<file path="config.mk">
export PLATFORM = asap7
export DESIGN_NAME = div_unit_flat
export DESIGN_NICKNAME = d
export VERILOG_FILES = /design/src/rtl/riscv_pkg.sv /design/src/rtl/div_unit_if.sv /design/src/rtl/div_iter_step.sv /design/src/rtl/div_unit.sv /design/src/flat_wrapper.sv
export SDC_FILE = /design/constraint.sdc
export NUM_CORES = 1
export LEC_CHECK = 0
export CORE_MARGIN = 1
export CORE_UTILIZATION = 52
export CORNER = TC
export DETAILED_ROUTE_END_ITERATION = 6
export DONT_BUFFER_PORTS = 1
export GPL_TIMING_DRIVEN = 0
export PLACE_DENSITY = 0.67
export REMOVE_ABC_BUFFERS = 1
export SLEW_MARGIN = 20
export SYNTH_ARGS = -nofsm -noshare
export SYNTH_HDL_FRONTEND = slang
export SYNTH_SLANG_ARGS = --single-unit
export TNS_END_PERCENT = 30
</file>
<file path="constraint.sdc">
# times in ps, capacitances in fF
create_clock -name clk -period 1625 [get_ports clk]
set_input_delay 162.5 -clock clk [delete_from_list [all_inputs] [get_ports clk]]
set_output_delay 162.5 -clock clk [all_outputs]
set_load 0.5 [all_outputs]
</file>
<file path="src/rtl/riscv_pkg.sv">
// rtl/riscv_pkg.sv - shared constants, divider op encodings and divider state type
// Contents:
//   XLEN, CNT_W          operand width and iteration counter width
//   DIV_OP_*             DivOpE encodings
//   div_state_t          divider FSM states
//   op_is_signed/op_is_rem  decode helpers for DivOpE
package riscv_pkg;

  localparam int XLEN  = 32;
  localparam int CNT_W = 5;

  localparam logic [1:0] DIV_OP_DIV  = 2'b00;
  localparam logic [1:0] DIV_OP_DIVU = 2'b01;
  localparam logic [1:0] DIV_OP_REM  = 2'b10;
  localparam logic [1:0] DIV_OP_REMU = 2'b11;

  typedef enum logic [1:0] {
    ST_IDLE = 2'd0,
    ST_CALC = 2'd1,
    ST_DONE = 2'd2
  } div_state_t;

  // The low op bit marks the unsigned variants, the high bit selects remainder.
  function automatic logic op_is_signed(input logic [1:0] op);
    return ~op[0];
  endfunction

  function automatic logic op_is_rem(input logic [1:0] op);
    return op[1];
  endfunction

endpackage

</file>
<file path="src/rtl/div_unit_if.sv">
// rtl/div_unit_if.sv - Execute-stage divider request/response bundle
// Signals:
//   DivStartE, DivOpE, SrcAE, SrcBE, RdE, FlushE   pipeline/hazard -> divider
//   DivBusy, DivDone, DivResult, DivRd             divider -> pipeline/hazard
// Modports: master (pipeline side), slave (divider side)
interface div_unit_if;
  import riscv_pkg::*;

  logic            DivStartE;
  logic [1:0]      DivOpE;
  logic [XLEN-1:0] SrcAE;
  logic [XLEN-1:0] SrcBE;
  logic [4:0]      RdE;
  logic            FlushE;
  logic            DivBusy;
  logic            DivDone;
  logic [XLEN-1:0] DivResult;
  logic [4:0]      DivRd;

  modport master (
    output DivStartE, DivOpE, SrcAE, SrcBE, RdE, FlushE,
    input  DivBusy, DivDone, DivResult, DivRd
  );

  modport slave (
    input  DivStartE, DivOpE, SrcAE, SrcBE, RdE, FlushE,
    output DivBusy, DivDone, DivResult, DivRd
  );

endinterface

</file>
<file path="src/rtl/div_iter_step.sv">
// rtl/div_iter_step.sv - one combinational restoring-division step
// Ports:
//   i_rem       in   XLEN  partial remainder (always < i_divisor)
//   i_dvd_msb   in   1     next dividend bit shifted into the remainder
//   i_divisor   in   XLEN  divisor magnitude
//   o_next_rem  out  XLEN  partial remainder after this step
//   o_q_bit     out  1     quotient bit produced by this step
module div_iter_step
  import riscv_pkg::*;
(
  input  logic [XLEN-1:0] i_rem,
  input  logic            i_dvd_msb,
  input  logic [XLEN-1:0] i_divisor,
  output logic [XLEN-1:0] o_next_rem,
  output logic            o_q_bit
);

  logic [XLEN:0] w_shift;
  logic [XLEN:0] w_diff;

  // One extra bit keeps the shifted remainder exact; since i_rem < divisor the
  // difference's top bit is a clean borrow flag.
  assign w_shift    = {i_rem, i_dvd_msb};
  assign w_diff     = w_shift - {1'b0, i_divisor};
  assign o_q_bit    = ~w_diff[XLEN];
  assign o_next_rem = o_q_bit ? w_diff[XLEN-1:0] : w_shift[XLEN-1:0];

endmodule

</file>
<file path="src/rtl/div_unit.sv">
// rtl/div_unit.sv - iterative radix-2 RV32M divider (DIV/DIVU/REM/REMU) in Execute
// Ports:
//   clk   in   1   rising-edge clock
//   rst   in   1   asynchronous active-high reset
//   bus   slave    div_unit_if: request (DivStartE/DivOpE/SrcAE/SrcBE/RdE/FlushE),
//                  response (DivBusy stall, DivDone pulse, DivResult, DivRd)
module div_unit
  import riscv_pkg::*;
(
  input  logic       clk,
  input  logic       rst,
  div_unit_if.slave  bus
);

  div_state_t      r_state;
  logic [CNT_W-1:0] r_cnt;
  logic [XLEN-1:0] r_dvd;      // dividend magnitude; quotient bits shift in at the LSB
  logic [XLEN-1:0] r_rem;
  logic [XLEN-1:0] r_dvs;
  logic            r_neg_q;
  logic            r_neg_r;
  logic            r_is_rem;
  logic [4:0]      r_rd_lat;
  logic [XLEN-1:0] r_result;
  logic [4:0]      r_div_rd;

  logic            w_accept;
  logic            w_signed;
  logic            w_is_rem;
  logic            w_neg_a;
  logic            w_neg_b;
  logic [XLEN-1:0] w_abs_a;
  logic [XLEN-1:0] w_abs_b;
  logic            w_div_zero;
  logic            w_overflow;
  logic [XLEN-1:0] w_fast_result;
  logic [XLEN-1:0] w_next_rem;
  logic            w_q_bit;
  logic [XLEN-1:0] w_quo_final;
  logic [XLEN-1:0] w_quo_fix;
  logic [XLEN-1:0] w_rem_fix;
  logic [XLEN-1:0] w_calc_result;

  assign w_accept = (r_state == ST_IDLE) & bus.DivStartE & ~bus.FlushE;
  assign w_signed = op_is_signed(bus.DivOpE);
  assign w_is_rem = op_is_rem(bus.DivOpE);
  assign w_neg_a  = w_signed & bus.SrcAE[XLEN-1];
  assign w_neg_b  = w_signed & bus.SrcBE[XLEN-1];
  assign w_abs_a  = w_neg_a ? -bus.SrcAE : bus.SrcAE;
  assign w_abs_b  = w_neg_b ? -bus.SrcBE : bus.SrcBE;

  assign w_div_zero = (bus.SrcBE == '0);
  assign w_overflow = w_signed & (bus.SrcAE == {1'b1, {(XLEN-1){1'b0}}}) & (bus.SrcBE == '1);

  // Divide-by-zero: q = all ones, r = A. Overflow: q = A (0x80000000), r = 0.
  assign w_fast_result = w_div_zero ? (w_is_rem ? bus.SrcAE : '1)
                                    : (w_is_rem ? '0 : bus.SrcAE);

  div_iter_step u_step (
    .i_rem      (r_rem),
    .i_dvd_msb  (r_dvd[XLEN-1]),
    .i_divisor  (r_dvs),
    .o_next_rem (w_next_rem),
    .o_q_bit    (w_q_bit)
  );

  // Final step's outputs feed the sign fix-up directly so DONE follows the last CALC cycle.
  assign w_quo_final   = {r_dvd[XLEN-2:0], w_q_bit};
  assign w_quo_fix     = r_neg_q ? -w_quo_final : w_quo_final;
  assign w_rem_fix     = r_neg_r ? -w_next_rem : w_next_rem;
  assign w_calc_result = r_is_rem ? w_rem_fix : w_quo_fix;

  always_ff @(posedge clk or posedge rst) begin
    if (rst) begin
      r_state  <= ST_IDLE;
      r_cnt    <= '0;
      r_dvd    <= '0;
      r_rem    <= '0;
      r_dvs    <= '0;
      r_neg_q  <= 1'b0;
      r_neg_r  <= 1'b0;
      r_is_rem <= 1'b0;
      r_rd_lat <= '0;
      r_result <= '0;
      r_div_rd <= '0;
    end else begin
      case (r_state)
        ST_IDLE: begin
          if (w_accept) begin
            if (w_div_zero || w_overflow) begin
              r_result <= w_fast_result;
              r_div_rd <= bus.RdE;
              r_state  <= ST_DONE;
            end else begin
              r_dvd    <= w_abs_a;
              r_dvs    <= w_abs_b;
              r_rem    <= '0;
              r_cnt    <= CNT_W'(XLEN - 1);
              r_neg_q  <= w_neg_a ^ w_neg_b;
              r_neg_r  <= w_neg_a;
              r_is_rem <= w_is_rem;
              r_rd_lat <= bus.RdE;
              r_state  <= ST_CALC;
            end
          end
        end
        ST_CALC: begin
          if (bus.FlushE) begin
            r_state <= ST_IDLE;
          end else begin
            r_rem <= w_next_rem;
            r_dvd <= w_quo_final;
            r_cnt <= r_cnt - 1'b1;
            if (r_cnt == '0) begin
              r_result <= w_calc_result;
              r_div_rd <= r_rd_lat;
              r_state  <= ST_DONE;
            end
          end
        end
        ST_DONE: r_state <= ST_IDLE;
        default: r_state <= ST_IDLE;
      endcase
    end
  end

  // Combinational so the stall lands in the accept cycle; released in DONE.
  assign bus.DivBusy   = w_accept | (r_state == ST_CALC);
  assign bus.DivDone   = (r_state == ST_DONE) & ~bus.FlushE;
  assign bus.DivResult = r_result;
  assign bus.DivRd     = r_div_rd;

endmodule

</file>
<file path="src/flat_wrapper.sv">
// flat-port wrapper written by rule: the top's interface ports become plain ports
module div_unit_flat import riscv_pkg::*;
  (clk, rst, bus_DivStartE, bus_DivOpE, bus_SrcAE, bus_SrcBE, bus_RdE, bus_FlushE, bus_DivBusy, bus_DivDone, bus_DivResult, bus_DivRd);
  div_unit_if bus_i ();
  input  logic clk;
  input  logic rst;
  input wire logic [$bits(bus_i.DivStartE)-1:0] bus_DivStartE;
  input wire logic [$bits(bus_i.DivOpE)-1:0] bus_DivOpE;
  input wire logic [$bits(bus_i.SrcAE)-1:0] bus_SrcAE;
  input wire logic [$bits(bus_i.SrcBE)-1:0] bus_SrcBE;
  input wire logic [$bits(bus_i.RdE)-1:0] bus_RdE;
  input wire logic [$bits(bus_i.FlushE)-1:0] bus_FlushE;
  output wire logic [$bits(bus_i.DivBusy)-1:0] bus_DivBusy;
  output wire logic [$bits(bus_i.DivDone)-1:0] bus_DivDone;
  output wire logic [$bits(bus_i.DivResult)-1:0] bus_DivResult;
  output wire logic [$bits(bus_i.DivRd)-1:0] bus_DivRd;
  assign bus_i.DivStartE = bus_DivStartE;
  assign bus_i.DivOpE = bus_DivOpE;
  assign bus_i.SrcAE = bus_SrcAE;
  assign bus_i.SrcBE = bus_SrcBE;
  assign bus_i.RdE = bus_RdE;
  assign bus_i.FlushE = bus_FlushE;
  assign bus_DivBusy = bus_i.DivBusy;
  assign bus_DivDone = bus_i.DivDone;
  assign bus_DivResult = bus_i.DivResult;
  assign bus_DivRd = bus_i.DivRd;
  div_unit u_core (.clk(clk), .rst(rst), .bus(bus_i));
endmodule
</file>
-- After elaboration in Yosys (flattened, before gate mapping)
Cells that the tools add are included.
- output and inout port bits: 39
- logic and storage cells: 85
- bits in registers: 148
- input bits: 75
- multiplexer cells: 36
- $add $sub $neg: 6
- equal/unequal tests: 10
- bitwise logic cells: 13
- reductions and logical operators: 9
- operators by type and width (kind ; count):
    32-bit 2-to-1 mux ; 19
    32-bit case mux with 2 select lines ; 3
    32-bit negator ; 4
    32-bit == test (second input constant) ; 2
    5-bit 2-to-1 mux ; 7
    33-bit by 32-bit subtractor with 33-bit output ; 1
    32-bit zero test ; 1
    5-bit case mux with 2 select lines ; 2
    2-bit 2-to-1 mux ; 4
    1-bit bitwise AND ; 7
    2-bit inequality test (second input constant) ; 3
    5-bit zero test ; 1
    5-bit AND reduction ; 1
    5-bit by 1-bit subtractor with 5-bit output (second input constant) ; 1
    2-bit by 1-bit inequality test with 1-bit output (second input constant) ; 2
    1-bit NOT ; 4
    2-bit case mux with 2 select lines ; 1
    4-bit AND reduction ; 1
    3-bit by 2-bit inequality test with 1-bit output (second input constant) ; 1
    3-bit AND reduction ; 1
    2-bit by 1-bit == test with 1-bit output (second input constant) ; 1
    2-bit == test (second input constant) ; 1
    2-bit zero test ; 1
    2-bit AND reduction ; 1
    other kinds (4) ; 4

-- Logic depth before layout (Yosys ltp)
Gate-level depths: netlist (run 1).
- depth in word-level cells: 8
- mapped depth: 20
- mapped depth without buffers: 16

-- By module
Synthesis (run 1) repeated with hierarchy kept, for this count alone.
- cells, all modules: 1675
- area total of the unflattened synthesis: 211.264 um2
- by module, submodules not included (module ; area each (um2) ; instances ; cells an instance):
    div_unit ; 161.357 ; 1 ; 1222
    div_iter_step ; 49.907 ; 1 ; 453

-- Worst setup path after synthesis (run 1)
No wires, ideal clock.
- kind: input -> register
- from: in bus_SrcBE[4]
- to: reg u_core.r_result[12], in the netlist u_core.bus.DivResult[12]
- cell stages on the path: 18
- path buffers: 4
- arrival time: 690.1 ps
- setup slack: 907.9 ps
- cells stage by stage: OR5x1 -> OR4x1 -> OR4x1 -> OR3x1 -> OR3x1 -> OR3x1 -> OR2x2 -> BUFx3 -> OR3x1 -> BUFx3 -> AND4x1 -> OR2x2 -> INVx2 -> BUFx6f -> BUFx6f -> OAI21x1 -> AO221x1 -> OAI21x1
- cells in the longest elaborated chain, start to end: 5
- ends and longest elaborated chain (item ; RTL line ; source):
    start: declaration ; flat_wrapper.sv:10 ; input wire logic [$bits(bus_i.SrcBE)-1:0] bus_SrcBE;
    32-bit == test / 32-bit zero test (equally long branches) ; div_unit.sv:53, div_unit.sv:52 ;
    1-bit bitwise AND / 32-bit 2-to-1 mux (equally long branches) ; div_unit.sv:53, div_unit.sv:56 ;
    1-bit logical OR / 32-bit 2-to-1 mux (equally long branches) ; div_unit.sv:90 ; if (w_div_zero || w_overflow) begin
    2-bit inequality test (no source line) / 32-bit 2-to-1 mux (equally long branches) ; -- ;
    5-bit AND reduction (no source line) / 32-bit case mux with 2 select lines (equally long branches) ; -- ;
    end signal: assignment ; div_unit.sv:91 ; r_result <= w_fast_result;
    end signal: assignment ; div_unit.sv:115 ; r_result <= w_calc_result;
    end: declaration ; div_unit.sv:24 ; logic [XLEN-1:0] r_result;
Parallel ways exist; a longest one is shown, timed or not. The select of a mux whose other input is x is not followed.
A chain may end at the register's enable or synchronous reset.

-- Worst setup path after layout (run 1)
- from: in bus_SrcBE[4]
- to: reg u_core.r_result[26], in the netlist u_core.bus.DivResult[26]
The elaborated chain is that of the path after synthesis.

==> results.json, run 1 <==
{
  "drive_gt1_share_pct": 36.8,
  "power_frac_comb_pct": 56.8,
  "tightest_slew_ps": 233,
  "rsz0062_at_grt": "false",
  "relSlewSlack_pct": 27.2,
  "cpMostUsedCell": "OR3x1",
  "synthCells": 1588,
  "ios": 114,
  "worstRegToRegCells": 16,
  "cp.required_ps": 1696,
  "initial_core_util_pct": 52.7,
  "status": "completed",
  "hold_class": "flip-flop to flip-flop",
  "place.detailed.hpwl_mm": 3.87,
  "syn-cell-area_um2": 206,
  "seq_area_frac_synth_pct": 27.2,
  "coreArea_um2": 392,
  "pre_cts_ws_ps": 650,
  "r2r-end": "u_core.bus.DivResult[15]",
  "worstSetupPathType": "input port to flip-flop",
  "drv_cap": 0,
  "fin_ws_ps": 697,
  "crit_path_end_kind": "flip-flop",
  "gr-total-overflow": 0,
  "area_growth_pct": 7.22,
  "finalSetupTns_ps": 0,
  "chipHeight_um": 21.9,
  "numClockSinks": 148,
  "p_leak_nw": 174,
  "insertion_delay_ps": 91,
  "final_area_um2": 221,
  "dr_wl_m3_mm": 2.47,
  "synth_top_area_share_pct": 27.2,
  "period_share_pct": 57.1,
  "hold_depth": 1,
  "grt_util_all_layers_pct": 12.7,
  "wl_m4_um": 621,
  "root_buffer": "BUFx4",
  "slew_viol_final": 0,
  "yosysTopAreaCell": "DFFASRHQNx1",
  "cp.buffers_inverters": 1,
  "fin_util_pct": 56.5,
  "gp_congestion": 0.615,
  "finalHoldViolations": 0,
  "critPathLaunchType": "input port",
  "path_delay_family": "simple AND/OR/NAND/NOR gates",
  "netlist_top_cells_area": "DFFASRHQNx1, XNOR2x2, OA21x2",
  "path_depth": 15,
  "switching_power_uw": 285,
  "route.detailed.drc": 0,
  "crit_fanout": 41,
  "cts_buffer_depth": 2,
  "total_power_uw": 700,
  "wl_m2_mm": 1.86,
  "die_w_um": 21.9,
  "synthArstFlopShare_pct": 100,
  "critPathSlowestCell": "INVx2",
  "synth_seq_cells": 148,
  "timing.rr.start": "u_core.r_dvs[0]",
  "die_area_um2": 481,
  "ys.flop_type": "DFFASRHQNx1",
  "firstDrtPassIters": 5,
  "cp_slowest_stage_delay_ps": 120,
  "drt-initial-drc-count": 441,
  "yosysWarnings": 1,
  "fmax_ghz": 1.08,
  "wire_per_inst_um": 2.75,
  "dpl_cell_area_um2": 216,
  "grt_pass1_wl_mm": 7.74,
  "worstPathArrival_ps": 999,
  "cts_tree": "done",
  "hold_start": "u_core.bus.DivResult[31]",
  "avgSynthCellArea_um2": 0.130,
  "ir_drop_mv": 0.979,
  "clkTransAtPathRegs_ps": 18,
  "min_period_ps": 928,
  "cts_max_level": 4,
  "fin_worst_skew_ps": 7.21,
  "power.internal_uw": 415,
  "switching_share_pct": 40.7,
  "num_antenna_cells": 0,
  "ant_nets": 0,
  "rows": 73,
  "finalSetupViolations": 0,
  "first_global_vias": 13900,
  "grt_max_degree": 52,
  "p_per_area_mw_per_mm2": 3160,
  "cts_setup_buffers": 0,
  "p_clk_share_pct": 14.9,
  "cts_buffers": 17,
  "yosysMostFrequentCell": "DFFASRHQNx1",
  "nets": 1768,
  "synthTopCellsByCount": "DFFASRHQNx1, AO21x1, OA21x2",
  "synth_cell_types": 42,
  "vias": 16200,
  "cts_resized": 0,
  "power_frac_seq_pct": 28.3,
  "cts_hold_buf": 0,
  "crit_chain": "OR5x1, OR4x1, OR4x1, OR3x1, OR3x1, OR3x1, OR2x2, OR3x1, AND4x1, OR2x2, INVx2, AND2x2, OA21x2, OA211x2, AOI211x1",
  "routed_wl_mm": 5.10,
  "vias_per_cell": 8.75,
  "port_buffers": 0,
  "r2r_setup_slack_ps": 762,
  "hold_end": "u_core.bus.DivResult[31]"
}
cell families after synthesis:
kind of cell	synth area share (%)
AO/OA/AOI/OAI	29.6
AND/OR/NAND/NOR	21.8
buffers and inverters	6.02
XOR/XNOR	12.7
flip-flops	27.2
adder cells (fa/ha/maj)	2.77
other	0.0212
worst max-delay path by stage:
stage / from / to
2_1_floorplan: bus_SrcAE[3] / u_core.r_dvd[31]
3_3_place_gp: bus_SrcBE[4] / u_core.r_dvd[20]
3_5_place_dp: bus_SrcBE[4] / u_core.bus.DivResult[26]
4_1_cts: bus_SrcBE[4] / u_core.bus.DivResult[26]
5_1_grt: bus_SrcBE[4] / u_core.bus.DivResult[26]
6_report: bus_SrcBE[4] / u_core.bus.DivResult[26]
flip-flops by register name, indices dropped and copies added, names as in the netlist:
register and flops:
u_core.r_rd_lat 5, u_core.r_state 2, u_core.r_dvs 32, u_core.r_neg_r 1, u_core.bus.DivRd 5, u_core.r_dvd 32
u_core.bus.DivResult 32, u_core.r_neg_q 1, u_core.r_rem 32, u_core.r_is_rem 1, u_core.r_cnt 5
routing by layer:
metal / vias to the layer above / global-route usage, %
M1: 5784 / -
M3: 1246 / 25.4
M5: 2 / 3.09
M6: 0 / 0
M2: 9041 / 29.9
M7: - / 0
M4: 127 / 3.54
power groups by stage:
| stage | Clock (mW) | Combinational [mW] | Sequential, mW |
|---|---|---|---|
| global route | 0.109 | 0.413 | 0.200 |
| finish | 0.104 | 0.398 | 0.198 |
| floorplan | 0 | 0.339 | 0.196 |
| detailed placement | 0 | 0.394 | 0.199 |
| CTS | 0.106 | 0.395 | 0.197 |
| global placement | 0 | 0.380 | 0.206 |
cell type report:
type                    instances  area [um2]
flip-flops and latches        148        56.1
tie cells                     148        6.47
inverters                     108        4.80
repair buffers                 38        6.65
fillers                      2141         170
well taps                     146        4.26
clock inverters                 9       0.816
clock buffers                  23        4.37
multi-input cells            1231         138
cells in the final DEF (no fill, tap or decap), drive strengths merged, types with 3 or more instances in the layout:
cell type and n:
OAI22 29, AO211 3, AND4 39, DFFASRHQN 148, OR5 7, BUF 61
OA211 80, OA21 117, NOR3 5, AO31 4, AO22 17, XNOR2 105
AND2 89, OR4 12, OR3 71, INV 117, AOI21 53, AO32 16
AND3 89, MAJ 42, NAND2 106, XOR2 58, OA22 7, OA31 3
AO221 24, NOR2 14, TIEHI 148, AO21 123, AOI211 12, OR2 44
OAI21 37, AND5 17
worst register-to-register path, stage delays in order (launching register included):
cell,delay [ps]
DFFASRHQNx1,77
INVx1,19
AND2x2,26
FAx1,32
MAJx2,35
OA21x2,24
AO221x1,38
AND3x1,43
OAI21x1,48
AO21x1,106
NAND2x1,131
OA21x2,61
AND5x1,58
AO21x1,57
XOR2x1,35
OA211x2,31
OA22x2,23
per-stage QoR:
step	hold slack (ps)	std cells
after CTS	57.1	1851
after global routing	56.0	1851
final	57.0	1851
after floorplan	54.8	1635
after detailed placement	57.5	1819
after global placement	56.8	1781
Note: power is estimated with default switching activity, not from simulation.
==> run 2, diff against run 1 <==
--- a/config.mk
+++ b/config.mk
@@ -11,7 +11,7 @@
 export DETAILED_ROUTE_END_ITERATION = 6
 export DONT_BUFFER_PORTS = 1
 export GPL_TIMING_DRIVEN = 0
-export PLACE_DENSITY = 0.67
+export PLACE_DENSITY = 0.69
 export REMOVE_ABC_BUFFERS = 1
 export SLEW_MARGIN = 20
 export SYNTH_ARGS = -nofsm -noshare
==> constraint.sdc (replaced) <==
# times in ps, capacitances in fF
create_clock -name clk -period 780 [get_ports clk]
set_input_delay 78 -clock clk [delete_from_list [all_inputs] [get_ports clk]]
set_output_delay 78 -clock clk [all_outputs]
set_load 0.5 [all_outputs]
==> run 2 against run 1 <==
Hold slack got worse by 50 ps. Wire length fell by 0.96%. Sequential power rose by 110%. Register-to-register slack got worse by 740 ps. Final area rose by 0.72%. Power rose by 110%. First-iteration DRC count fell by 26%. Combinational power rose by 110%. Via count fell by 0.35%. Clock power rose by 100%. Die area did not move. Critical path depth did not move. Critical path type unchanged.
==> results.json, run 2 (synthesis gave the netlist of run 1 again) <==
{
  "rsz0062_at_grt": "false",
  "worstPathArrival_ps": 844,
  "finalSetupTns_ps": 0,
  "initial_core_util_pct": 52.7,
  "finalHoldViolations": 0,
  "first_global_vias": 13900,
  "drt-initial-drc-count": 326,
  "firstDrtPassIters": 4,
  "cts_buffers": 17,
  "drv_cap": 0,
  "fillCellCount": 2135,
  "die_w_um": 21.9,
  "port_buffers": 0,
  "critPathLaunchType": "input port",
  "whs_ps": 7.18,
  "dpl_cell_area_um2": 216,
  "grt_pass1_wl_mm": 7.65,
  "fmax_ghz": 1.29,
  "multi_input_area_um2": 138,
  "area_growth_pct": 7.99,
  "hold_depth": 2,
  "cp.required_ps": 848,
  "p_leak_nw": 176,
  "worstRegToRegCells": 16,
  "ir_drop_mv": 1.85,
  "wl_m4_um": 620,
  "vias": 16100,
  "cts_buffer_depth": 2,
  "ant_nets": 0,
  "final_cell_mix": "DFFASRHQNx1, TIEHIx1, AO21x1",
  "numClockSinks": 148,
  "p_clk_share_pct": 14.6,
  "hold_class": "input port to flip-flop",
  "switching_share_pct": 40.7,
  "crit_fanout": 41,
  "cts_tree": "done",
  "wire_per_inst_um": 2.70,
  "coreArea_um2": 392,
  "relSlewSlack_pct": 24.0,
  "status": "completed",
  "fin_cells": 1871,
  "place.detailed.hpwl_mm": 3.88,
  "gr-total-overflow": 0,
  "fin_util_pct": 56.9,
  "grt_max_degree": 52,
  "rows": 73,
  "period_share_pct": 99.6,
  "vias_per_cell": 8.63,
  "grt_util_all_layers_pct": 12.5,
  "power.internal_uw": 865,
  "cts_max_level": 4,
  "placedCellCount": 1823,
  "num_antenna_cells": 0,
  "fin_worst_skew_ps": 7.33,
  "wl_m2_mm": 1.81,
  "final_area_um2": 223,
  "slew_viol_final": 0,
  "power_frac_comb_pct": 57.2,
  "gp_congestion": 0.595,
  "drive_gt1_share_pct": 37.7,
  "min_period_ps": 777,
  "ios": 114,
  "die_area_um2": 481,
  "finalSetupViolations": 0,
  "power_frac_seq_pct": 28.2,
  "worstSetupPathType": "input port to flip-flop",
  "crit_path_end_kind": "flip-flop",
  "dr_wl_m3_mm": 2.48,
  "p_per_area_mw_per_mm2": 6550,
  "chipHeight_um": 21.9,
  "nets": 1788,
  "clkTransAtPathRegs_ps": 19,
  "routed_wl_mm": 5.05,
  "route.detailed.drc": 0,
  "insertion_delay_ps": 90,
  "root_buffer": "BUFx4",
  "register_area_um2": 56.1,
  "switching_power_uw": 595,
  "tightest_slew_ps": 243
}
==> run 2: cell types whose count changed in the layout (fill, tap and decap cells not counted), sizes merged <==
cell / delta
BUF: +19
INV: +1
==> run 2: path summary, 6_finish.rpt <==
check	startpoint	end	slack (ps)
hold reg to reg	u_core.bus.DivResult[0]	u_core.bus.DivResult[0]	56
setup / recovery	bus_SrcBE[4]	u_core.bus.DivResult[26]	3
max in group asynchronous	rst	u_core.r_rem[4]	644
min in group asynchronous	rst	u_core.r_dvd[27]	15
setup reg to reg	u_core.r_dvs[0]	u_core.bus.DivResult[15]	21
hold / removal	bus_SrcAE[31]	u_core.r_dvd[31]	7
==> run 2: area by class of cell <==
class / instances / area share (%)
Timing Repair Buffer: 58 / 3.69
Inverter: 108 / 2.17
Clock inverter: 10 / 0.379
Clock buffer: 22 / 1.90
Sequential cell: 148 / 25.2
Multi-Input combinational cell: 1231 / 61.9
Tie cell: 148 / 2.90
Tap cell: 146 / 1.91
==> run 2: critical path: stages <==
cell and delay (ps):
OR5x1 55, OR4x1 53, OR4x1 50, OR3x1 40, OR3x1 39, OR3x1 41, OR2x2 39, OR3x1 76
AND4x1 43, OR2x2 80, INVx5 74, AND2x2 50, OA21x2 26, OA211x2 27, AOI211x1 11
==> run 2: power by group through the flow <==
| stage | logic (mW) | clock network, mW | registers, mW |
|---|---|---|---|
| global placement | 0.791 | 0 | 0.428 |
| CTS | 0.827 | 0.215 | 0.411 |
| finish | 0.836 | 0.213 | 0.412 |
| floorplan | 0.707 | 0 | 0.409 |
| global route | 0.867 | 0.223 | 0.418 |
| detailed placement | 0.823 | 0 | 0.415 |
==> run 2: timing repair <==
item | 4_1_cts | 5_1_grt
gates cloned | 0 | 0
endpoints found under the hold margin | 33 | 0
pin swaps | 0 | 1
resized for setup | 4 | 2
setup buffers | 0 | 4
hold buffers | 12 | 0
setup endpoints to repair | 20 | 5
==> run 2: metal layers <==
layer,vias up,GRT usage (%)
M4,99,3.80
M3,1148,25.3
M7,-,0
M5,2,2.96
M2,9070,29.2
M1,5825,-
M6,0,0
==> run 2: metrics by stage <==
step	setup slack, ps	total power, mW
after CTS	6.22	1.45
after global routing	1.60	1.51
final	3.44	1.46
after global placement	-406	1.22
after detailed placement	-113	1.24
after floorplan	-163	1.12
==> run 3, diff against run 2 <==
--- a/config.mk
+++ b/config.mk
@@ -5,13 +5,16 @@
 export SDC_FILE = /design/constraint.sdc
 export NUM_CORES = 1
 export LEC_CHECK = 0
+export CELL_PAD_IN_SITES_DETAIL_PLACEMENT = 0
+export CELL_PAD_IN_SITES_GLOBAL_PLACEMENT = 1
 export CORE_MARGIN = 1
-export CORE_UTILIZATION = 52
+export CORE_UTILIZATION = 47
 export CORNER = TC
+export CTS_BUF_LIST = BUFx16f_ASAP7_75t_R
 export DETAILED_ROUTE_END_ITERATION = 6
 export DONT_BUFFER_PORTS = 1
 export GPL_TIMING_DRIVEN = 0
-export PLACE_DENSITY = 0.69
+export PLACE_DENSITY = 0.77
 export REMOVE_ABC_BUFFERS = 1
 export SLEW_MARGIN = 20
 export SYNTH_ARGS = -nofsm -noshare
==> run 3 against run 2 <==
Hold slack got worse by 1.6 ps. Clock-buffer cell count fell by 5. Sequential share of layout area fell by 0.071 points. Die area rose by 9.6%. Global-route usage fell by 0.79 points. First-iteration DRC count rose by 2.1%. Final area rose by 0.28%. Power rose by 3.1%. Maximum frequency rose by 3.5%. Register-to-register slack improved by 9 ps. Worst setup slack improved by 26 ps. Combinational power barely moved.
==> results.json, run 3 (synthesis gave the netlist of run 1 again) <==
{
  "vias": 16000,
  "grt_util_all_layers_pct": 11.7,
  "routed_wl_mm": 5.19,
  "fmax_ghz": 1.33,
  "route.detailed.drc": 0,
  "tightest_slew_ps": 226,
  "ir_drop_mv": 3.03,
  "critPathLaunchType": "flip-flop",
  "worstPathArrival_ps": 792,
  "finalSetupViolations": 0,
  "p_leak_nw": 178,
  "crit_chain": "INVx1, AND2x2, FAx1, MAJx2, OA21x2, AO221x1, AND3x1, OAI21x1, AO21x2, AO21x1, AND4x1, AND5x1, AO21x1, XOR2x1, OA211x2, OA22x2",
  "num_antenna_cells": 0,
  "placedCellCount": 1829,
  "nets": 1774,
  "whs_ps": 5.63,
  "drt-initial-drc-count": 333,
  "final_cell_mix": "DFFASRHQNx1, TIEHIx1, AO21x1",
  "hold_class": "input port to async pin",
  "drv_cap": 0,
  "wire_per_inst_um": 2.78,
  "slew_viol_final": 0,
  "grt_max_degree": 52,
  "gp_congestion": 0.600,
  "cts_max_level": 4,
  "total_power_mw": 1.51,
  "worstSetupPathType": "flip-flop to flip-flop",
  "finalSetupTns_ps": 0,
  "gr-total-overflow": 0,
  "p_per_area_mw_per_mm2": 6740,
  "finalHoldViolations": 0,
  "use_m4_pct": 3.08,
  "drive_gt1_share_pct": 37.0,
  "insertion_delay_ps": 72,
  "place.detailed.hpwl_mm": 3.96,
  "initial_core_util_pct": 47.5,
  "ant_nets": 0,
  "crit_fanout": 27,
  "root_buffer": "BUFx16f",
  "area_growth_pct": 8.29,
  "min_period_ps": 750,
  "die_w_um": 23.0,
  "relSlewSlack_pct": 29.5,
  "status": "completed",
  "port_buffers": 0,
  "grt_busiest_layer": "M2",
  "fin_cells": 1864,
  "gr-usage-m2_pct": 27.7,
  "first_global_vias": 14000,
  "crit_path_end_kind": "flip-flop",
  "die_area_um2": 527,
  "cts_tree": "done",
  "firstDrtPassIters": 5,
  "cpMostUsedCell": "AO21x1",
  "fin_worst_skew_ps": 15.9,
  "rows": 77,
  "coreArea_um2": 434,
  "cp_slowest_stage_delay_ps": 86,
  "chipHeight_um": 23.0,
  "cts_hold_buf": 0,
  "numClockSinks": 148,
  "cts_buffer_depth": 2,
  "rsz0062_at_grt": "false",
  "grt.m3_usage_pct": 23.4,
  "ios": 114,
  "period_share_pct": 96.2,
  "vias_per_cell": 8.56,
  "critPathSlowestCell": "AO21x2",
  "grt_pass1_wl_mm": 7.82,
  "clkTransAtPathRegs_ps": 12,
  "cp.required_ps": 822,
  "cts_buffers": 17
}
## run 3: cell types whose count changed in the layout (fill, tap and decap cells not counted), moves of 3 or more
| cell | before | now |
|---|---|---|
| BUFx10 | 19 | 1 |
| BUFx2 | 13 | 0 |
| INVx2 | 1 | 5 |
| INVx1 | 105 | 108 |
| BUFx16f | 1 | 19 |
## run 3: worst max-delay path: cells and delay by family (launching register included)
| family | cells | cell delay, ps |
|---|---|---|
| AND/OR/NAND/NOR | 4 | 169 |
| XOR/XNOR | 1 | 35 |
| flip-flops | 1 | 77 |
| buffers and inverters | 1 | 21 |
| adder cells (fa/ha/maj) | 2 | 64 |
| AO/OA/AOI/OAI | 8 | 355 |
## run 3: area by class of cell
type                            instances  area, um2
Clock buffer                           17       5.45
Clock inverter                         14      0.919
Fill cell                            2345        211
Inverter                              108       4.90
Multi-Input combinational cell       1231        138
Sequential cell                       148       56.1
Tap cell                              154       4.49
Tie cell                              148       6.47
Timing Repair Buffer                   44       7.23
## run 3: routing by layer
| metal | up-vias | wire length (um) |
|---|---|---|
| M7 | - | 0 |
| M6 | 0 | 0 |
| M5 | 0 | 153 |
| M4 | 93 | 508 |
| M3 | 987 | 2530 |
| M2 | 9084 | 2000 |
| M1 | 5796 | - |
## run 3: path summary, 6_finish.rpt
path                                          from                        to  slack (ps)  cells after the start
min                                            rst  u_core.bus.DivResult[21]           6                      1
max reg2reg                        u_core.r_dvs[0]  u_core.bus.DivResult[15]          30                     16
min in group clk                        bus_RdE[0]        u_core.r_rd_lat[0]          16                      1
max in group asynchronous                      rst           u_core.r_rem[4]         631                      3
max                                u_core.r_dvs[0]  u_core.bus.DivResult[15]          30                     16
min reg2reg                u_core.bus.DivResult[9]   u_core.bus.DivResult[9]          57                      1
## run 3: repair_timing
action | 4_1_cts | 5_1_grt
cloned | 0 | 0
pin swaps | 1 | 0
resized for setup | 7 | 2
setup buffers | 4 | 0
setup endpoints to repair | 27 | 1
## run 3: per-stage QoR
step / utilization (%) / worst slack [ps] / cell area, um2
after detailed placement: 49.8 / -121 / 217
after global placement: 48.3 / -428 / 210
final: 51.5 / 29.8 / 224
after floorplan: - / -163 / 205
after CTS: 51.4 / 5.24 / 223
after global routing: 51.5 / 8.46 / 224
## run 3: power by group
part / internal (mW) / switching (mW) / total, mW
logic: 0.436 / 0.397 / 0.833
clock network: 0.154 / 0.105 / 0.259
registers: 0.312 / 0.102 / 0.414
total: 0.903 / 0.604 / 1.51
